$ cat src/rtl/multiplicador_secuencial_if.sv
// Operand/result bus between the register bank and the sequential multiplier.
// The master drives the request and operands; the slave returns the result, the bank write and the flags.
interface multiplicador_secuencial_if #(
    parameter int unsigned WIDTH = 32
);
    logic             start;
    logic             flush;
    logic             acc_en;
    logic [WIDTH-1:0] op_a;
    logic [WIDTH-1:0] op_b;
    logic [WIDTH-1:0] op_c;
    logic [3:0]       rd_in;
    logic             busy;
    logic             done;
    logic [WIDTH-1:0] result;
    logic [3:0]       wa3;
    logic             we3;
    logic             flag_n;
    logic             flag_z;

    modport master (
        output start, flush, acc_en, op_a, op_b, op_c, rd_in,
        input  busy, done, result, wa3, we3, flag_n, flag_z
    );

    modport slave (
        input  start, flush, acc_en, op_a, op_b, op_c, rd_in,
        output busy, done, result, wa3, we3, flag_n, flag_z
    );
endinterface

$ cat src/rtl/multiplicador_secuencial.sv
// Iterative shift-add multiplier for MUL/MLA: low WIDTH bits of op_a*op_b (+ op_c),
// one multiplier bit per cycle, with optional early exit once the remaining multiplier bits are zero.
module multiplicador_secuencial #(
    parameter int unsigned WIDTH      = 32,
    parameter bit          EARLY_TERM = 1'b1
) (
    input  logic                       clk,
    input  logic                       rst,
    multiplicador_secuencial_if.slave  bus
);
    localparam int unsigned CW = $clog2(WIDTH);

    typedef enum logic [1:0] {IDLE, RUN, DONE} state_t;

    state_t           state;
    logic [WIDTH-1:0] mcand;
    logic [WIDTH-1:0] mplier;
    logic [WIDTH-1:0] acc;
    logic [3:0]       rd;
    logic [CW-1:0]    cnt;

    logic             busy_q;
    logic             done_q;
    logic             we3_q;
    logic [WIDTH-1:0] result_q;
    logic [3:0]       wa3_q;
    logic             flag_n_q;
    logic             flag_z_q;

    logic [WIDTH-1:0] acc_sum;
    logic [WIDTH-1:0] mplier_sh;
    logic             last_iter;

    // Datapath for one iteration; exit is judged on the already-shifted multiplier
    always_comb begin
        acc_sum   = mplier[0] ? acc + mcand : acc;
        mplier_sh = mplier >> 1;
        last_iter = (cnt == CW'(WIDTH - 1)) || (EARLY_TERM && (mplier_sh == '0));
    end

    always_ff @(posedge clk or negedge rst) begin
        if (!rst) begin
            state    <= IDLE;
            mcand    <= '0;
            mplier   <= '0;
            acc      <= '0;
            rd       <= '0;
            cnt      <= '0;
            busy_q   <= 1'b0;
            done_q   <= 1'b0;
            we3_q    <= 1'b0;
            result_q <= '0;
            wa3_q    <= '0;
            flag_n_q <= 1'b0;
            flag_z_q <= 1'b0;
        end else begin
            done_q <= 1'b0;
            we3_q  <= 1'b0;
            case (state)
                IDLE: begin
                    if (bus.start && !bus.flush) begin
                        state  <= RUN;
                        busy_q <= 1'b1;
                        mcand  <= bus.op_a;
                        mplier <= bus.op_b;
                        acc    <= bus.acc_en ? bus.op_c : '0;
                        rd     <= bus.rd_in;
                        cnt    <= '0;
                    end
                end
                RUN: begin
                    if (bus.flush) begin
                        state  <= IDLE;
                        busy_q <= 1'b0;
                    end else begin
                        acc    <= acc_sum;
                        mcand  <= mcand << 1;
                        mplier <= mplier_sh;
                        cnt    <= cnt + 1'b1;
                        if (last_iter) begin
                            // R15 is not writable from here: report completion without a bank write
                            state    <= DONE;
                            done_q   <= 1'b1;
                            we3_q    <= (rd != 4'd15);
                            wa3_q    <= rd;
                            result_q <= acc_sum;
                            flag_n_q <= acc_sum[WIDTH-1];
                            flag_z_q <= (acc_sum == '0);
                        end
                    end
                end
                DONE: begin
                    state  <= IDLE;
                    busy_q <= 1'b0;
                end
                default: begin
                    state  <= IDLE;
                    busy_q <= 1'b0;
                end
            endcase
        end
    end

    assign bus.busy   = busy_q;
    assign bus.done   = done_q;
    assign bus.we3    = we3_q;
    assign bus.result = result_q;
    assign bus.wa3    = wa3_q;
    assign bus.flag_n = flag_n_q;
    assign bus.flag_z = flag_z_q;
endmodule

$ cat src/flat_wrapper.sv
// flat-port wrapper written by rule: the top's interface ports become plain ports
module multiplicador_secuencial_flat 
#(
    parameter int unsigned WIDTH      = 32,
    parameter bit          EARLY_TERM = 1'b1
)
  (clk, rst, bus_start, bus_flush, bus_acc_en, bus_op_a, bus_op_b, bus_op_c, bus_rd_in, bus_busy, bus_done, bus_result, bus_wa3, bus_we3, bus_flag_n, bus_flag_z);
  multiplicador_secuencial_if #(.WIDTH(WIDTH)) bus_i ();
  input  logic clk;
  input  logic rst;
  input wire logic [$bits(bus_i.start)-1:0] bus_start;
  input wire logic [$bits(bus_i.flush)-1:0] bus_flush;
  input wire logic [$bits(bus_i.acc_en)-1:0] bus_acc_en;
  input wire logic [$bits(bus_i.op_a)-1:0] bus_op_a;
  input wire logic [$bits(bus_i.op_b)-1:0] bus_op_b;
  input wire logic [$bits(bus_i.op_c)-1:0] bus_op_c;
  input wire logic [$bits(bus_i.rd_in)-1:0] bus_rd_in;
  output wire logic [$bits(bus_i.busy)-1:0] bus_busy;
  output wire logic [$bits(bus_i.done)-1:0] bus_done;
  output wire logic [$bits(bus_i.result)-1:0] bus_result;
  output wire logic [$bits(bus_i.wa3)-1:0] bus_wa3;
  output wire logic [$bits(bus_i.we3)-1:0] bus_we3;
  output wire logic [$bits(bus_i.flag_n)-1:0] bus_flag_n;
  output wire logic [$bits(bus_i.flag_z)-1:0] bus_flag_z;
  assign bus_i.start = bus_start;
  assign bus_i.flush = bus_flush;
  assign bus_i.acc_en = bus_acc_en;
  assign bus_i.op_a = bus_op_a;
  assign bus_i.op_b = bus_op_b;
  assign bus_i.op_c = bus_op_c;
  assign bus_i.rd_in = bus_rd_in;
  assign bus_busy = bus_i.busy;
  assign bus_done = bus_i.done;
  assign bus_result = bus_i.result;
  assign bus_wa3 = bus_i.wa3;
  assign bus_we3 = bus_i.we3;
  assign bus_flag_n = bus_i.flag_n;
  assign bus_flag_z = bus_i.flag_z;
  multiplicador_secuencial #(.WIDTH(WIDTH), .EARLY_TERM(EARLY_TERM)) u_core (.clk(clk), .rst(rst), .bus(bus_i));
endmodule
$ cat config.mk
export PLATFORM = ihp-sg13g2
export DESIGN_NAME = multiplicador_secuencial_flat
export DESIGN_NICKNAME = d
export VERILOG_FILES = /design/src/rtl/multiplicador_secuencial_if.sv /design/src/rtl/multiplicador_secuencial.sv /design/src/flat_wrapper.sv
export SDC_FILE = /design/constraint.sdc
export NUM_CORES = 1
export LEC_CHECK = 0
export ABC_AREA = 1
export CORE_MARGIN = 20
export CORE_UTILIZATION = 55
export DETAILED_ROUTE_END_ITERATION = 12
export DONT_BUFFER_PORTS = 1
export GPL_TIMING_DRIVEN = 0
export PLACE_DENSITY = 0.73
export SYNTH_ARGS = -nofsm -noshare
export SYNTH_HDL_FRONTEND = slang
export SYNTH_SLANG_ARGS = --single-unit
$ cat constraint.sdc
create_clock -name clk -period 5.25 [get_ports clk]
set_input_delay 0.2625 -clock clk [delete_from_list [all_inputs] [get_ports clk]]
set_output_delay 0.2625 -clock clk [all_outputs]
set_load 0.02 [all_outputs]
### Yosys cells after proc, flatten, opt, wreduce, memory -nomap -nowiden

Cells that the tools add are included.

* output and inout bits: 41
* register bits after elaboration: 148
* input port bits: 105

* bitwise logic cells: 1
* eq/ne operators: 7
* add/sub/neg operators: 2
* muxes and demuxes: 27
* reductions and logical operators: 12

Operator list (number)
* $mux W32: 8
* $pmux W32 S2: 3
* $logic_not A32 Y1: 2
* $add A32 B32 Y32: 1
* $mux W5: 2
* $pmux W5 S2: 1
* $mux W1: 8
* $mux W2: 3
* $reduce_and A2 Y1: 3
* $reduce_and A3 Y1: 2
* $add A5 B1 Y5 const B: 1
* $eq A5 B5 Y1 const B: 1
* $ne A2 B2 Y1 const B: 2
* $ne A4 B4 Y1 const B: 1
* $pmux W2 S2: 1
* $ne A3 B2 Y1 const B: 1
* $eq A2 B1 Y1 const B: 1
* $logic_not A2 Y1: 1
* $ne A2 B1 Y1 const B: 1
* $pmux W1 S2: 1
* $reduce_bool A2 Y1: 1
* $logic_and A1 B1 Y1: 1
* $logic_not A1 Y1: 1
* $logic_or A1 B1 Y1: 1
* $not A1 Y1: 1

### Longest topological paths before layout

* depth after elaboration: 5
* mapped depth: 39
* mapped depth without buffers: 39

### Least setup slack after synthesis

OpenSTA, ideal clock, no wires.

* path type: register -> register
* start: register u_core.mcand[0]
* end: register u_core.flag_z_q (netlist: u_core.bus.flag_z)
* clock period less this slack: 2.459 ns
* path buffers: 0
* data arrival time: 2.342 ns
* library setup time: 0.117 ns
* setup slack: 2.791 ns
* cell stages (with the launch flop): 37
* data required time: 5.133 ns
* cells stage by stage: dfrbpq_1 nand2_2 o21ai_1 nand2_2 nand2_2 nand2_2 nand2_1 nand3_1 nand2_1 nand3_1 nand2_2 nand2_2 nand2_1 nand2_2 nand2_2 nand2_2 nand2_1 nand2_2 nand2_2 nand2_2 nand2_1 nand2_2 nand2_2 nand2_2 nand2_1 nand3_1 nand2_2 nand2_1 nand2_1 xnor2_1 a21oi_1 nor3_2 nor2b_2 nand3_1 nor2_2 nand2_2 nand2_2

* longest elaborated chain between the ends: 3

RTL lines
* from (decl): line multiplicador_secuencial.sv:16 `logic [WIDTH-1:0] mcand;`
* from (signal assigned): line multiplicador_secuencial.sv:64 `mcand <= bus.op_a;`
* from (signal assigned): line multiplicador_secuencial.sv:77 `mcand <= mcand << 1;`
* $add A32 B32 Y32: line multiplicador_secuencial.sv:36 `acc_sum = mplier[0] ? acc + mcand : acc;`
* $mux W32: line multiplicador_secuencial.sv:36
* $logic_not A32 Y1: line multiplicador_secuencial.sv:88 `flag_z_q <= (acc_sum == '0);`
* to (signal assigned): line multiplicador_secuencial.sv:88
* to (decl): line multiplicador_secuencial.sv:28 `logic flag_z_q;`

Every way passes these cells.
A chain may end at the register's enable or synchronous reset.

==> flow_metrics.env <==
export IMPL_critPathMaxFanout=8
export IMPL_track_usage_pct=10.9
export IMPL_dieArea_um2=43800
export IMPL_final_antenna_net_count=0
export IMPL_reg2reg_depth=33
export IMPL_yosys_warnings=1
export IMPL_firstDrtPassIters=5
export IMPL_postSynthNetCount=1265
export IMPL_wl_per_cell_um=27.9
export IMPL_cts_tree="built"
export IMPL_grt_pass1_vias=7769
export IMPL_grt_max_degree=148
export IMPL_clock_latency_ps=370
export IMPL_synth_seq_cells=147
export IMPL_violations="fanout limit"
export IMPL_crit_family="simple AND/OR/NAND/NOR gates"
export IMPL_numPortBuffers=0
export IMPL_postCtsSetupBuffers=0
export IMPL_clkTransAtPathRegs_ps=30
export IMPL_grt_pass1_wl_um=54300
export IMPL_die_x_um=209
export IMPL_dr_wl_metal4_um=1330
export IMPL_layout_drive_gt1_share_pct=9.65
export IMPL_drc=0
export IMPL_grt_setup_unrepaired="false"
export IMPL_min_path_type="in -> async"
export IMPL_period_share_pct=73.3
export IMPL_outcome="finished with violations"
export IMPL_yosysTopAreaCell="dfrbpq_1"
export IMPL_numClockSinks=147
export IMPL_viasPerCell=6.11
export IMPL_crit_type="reg -> reg"
export IMPL_fin_skew_ps=6.46
export IMPL_core_um2=28100
export IMPL_slew_violations=0
export IMPL_fin_setup_tns_ps=0
export IMPL_relSlewSlack_pct=86.4
export IMPL_slowest_delay_ps=280
export IMPL_fin_util_pct=63.5
export IMPL_gp_congestion=0.535
export IMPL_required_ps=5500
export IMPL_dp_hpwl_um=27800
export IMPL_synth_area_leaders="dfrbpq_1, nand2_1, a21oi_1, nor2_1, o21ai_1"
export IMPL_synth_most_common_cell="nand2_1"
export IMPL_pwr_density_cell_nw_per_um2=324
export IMPL_rows=44
export IMPL_hold_viol=0
export IMPL_overflow=0
export IMPL_area_growth_pct=13.2
export IMPL_placed_area_um2=16200
export IMPL_maxClockFrequency_mhz=260
export IMPL_drv_fanout=1
export IMPL_path_depth=33
export IMPL_multi_input_area_um2=7140
export IMPL_antenna_found_initial=0
export IMPL_cts_resized=0
export IMPL_synth_ff_type="dfrbpq_1"
export IMPL_ios=146
export IMPL_hold_slack_ps=0.310
export IMPL_wl_metal2_um=18400
export IMPL_die_h_um=209
export IMPL_fin_nets=1379
export IMPL_vias=7857
export IMPL_maxCapViolations=0
export IMPL_startpoint_type="flop"
export IMPL_endpoint_kind="flop"
export IMPL_synth_top_area_share_pct=45.7
export IMPL_crit_top_cell="nor2_1"
export IMPL_ctsHtreeMaxLevel=5
export IMPL_root_buffer="buf_8"
export IMPL_finalWirelength_um=35800
export IMPL_initial_core_util_pct=56.1
export IMPL_drt_iter0_drc=484
export IMPL_worst_slew_pin_slew_ps=340
export IMPL_n_antenna_cell=0
export IMPL_peakVddDrop_mv=5.10
export IMPL_worst_path_buf_inv=9
export IMPL_leakagePower_nw=748
export IMPL_crit_slowest_cell="buf_1"
export IMPL_period_minus_slack_ps=3850
export IMPL_synth_cell_types=33
export IMPL_ctsLongestPathBuffers=3
export IMPL_postSynthCellCount=1160
export IMPL_stdcell_area_um2=17800
export IMPL_cp_arrival_ps=4100
export IMPL_synthesis_area_um2=15800
export IMPL_synth_common_cells="nand2_1, nor2_1, a21oi_1"
export IMPL_ys_seq_area_share_pct=45.7
export IMPL_avgSynthCellArea_um2=13.6
export IMPL_route_metal3_wl_um=16000
export IMPL_fill_cells=1502
export IMPL_cts_buffers=49
export IMPL_setup_viol=0
export IMPL_tap_cells=0
export IMPL_register_area_um2=7200
power breakdown:
| part | switching [mW] | internal (mW) |
|---|---|---|
| Clock | 0.403 | 0.910 |
| Sequential | 0.134 | 2.09 |
| Combinational | 1.46 | 0.792 |
cells in the final DEF (no fill, tap or decap), drive strengths merged, types with 17 or more instances in the layout:
cell type / synthesis / routed
nand3: 26 / 26
nand2: 244 / 244
nor2b: 26 / 26
inv: 147 / 160
o21ai: 96 / 96
a22oi: 17 / 17
nor2: 172 / 172
buf: 56 / 162
a21oi: 161 / 161
dfrbpq: 147 / 147
path summary, 6_finish.rpt:
| path | start | slack (ps) | endpoint |
|---|---|---|---|
| max reg2reg | u_core.state[0] | 1400 | u_core.bus.flag_z |
| min | rst | 0.3 | u_core.mplier[21] |
| min in group clk | bus_op_c[31] | 40 | u_core.acc[31] |
| max in group asynchronous | rst | 5110 | u_core.bus.result[19] |
| max | u_core.state[0] | 1400 | u_core.bus.flag_z |
| min reg2reg | u_core.rd[2] | 290 | u_core.bus.we3 |
repair_timing:
item,4_1_cts,5_1_grt
hold endpoints to repair,5,1
setup endpoints to repair,0,0
hold buffers,5,1
flip-flops by register name, summed over array words and instances (netlist names):
signal             flops
u_core.state           2
u_core.bus.result     32
u_core.rd              4
u_core.mplier         32
u_core.bus.wa3         4
u_core.bus.busy        1
u_core.bus.done        1
u_core.bus.flag_z      1
u_core.bus.we3         1
u_core.acc            32
u_core.cnt             5
u_core.mcand          32
stage by stage:
step	power, mW	worst slack [ps]	cells
global route	6.14	990	1285
detailed placement	4.44	1360	1215
finish	5.79	1400	1285
floorplan	3.84	2790	1160
global placement	4.29	2130	1160
CTS	5.77	1320	1282
area by class of cell:
class	instances	area share, %
Multi-Input combinational cell	810	40.0
Sequential cell	147	40.4
Clock inverter	13	0.397
Timing Repair Buffer	63	2.87
Clock buffer	49	8.43
Buffer	56	3.40
Inverter	147	4.58
worst reg2reg max path: cells and delay by family, from the launching register on:
family | cells | stage delay, ps
buffers and inverters | 9 | 1180
DFF | 1 | 180
and+or+nand+nor | 24 | 2360
cell families (layout without fill, tap and decap cells):
kind of cell | Yosys count | in the layout | synth area share (%)
AO/OA/AOI/OAI | 277 | 277 | 16.3
multiplexers | 10 | 10 | 1.17
AND/OR/NAND/NOR | 497 | 497 | 25.4
flip-flops | 147 | 147 | 45.7
XOR/XNOR | 26 | 26 | 2.39
buffers and inverters | 203 | 328 | 9.03
per-layer routing:
metal | GRT usage (%) | part of all wire, % | up-vias
Metal1 | - | - | 4073
Metal2 | 27.3 | 52 | 3596
Metal3 | 17.1 | 45 | 184
Metal4 | 0.222 | 3.7 | 4
Metal5 | 0 | 0.12 | -
No activity file was read; power rests on OpenSTA's default activity.
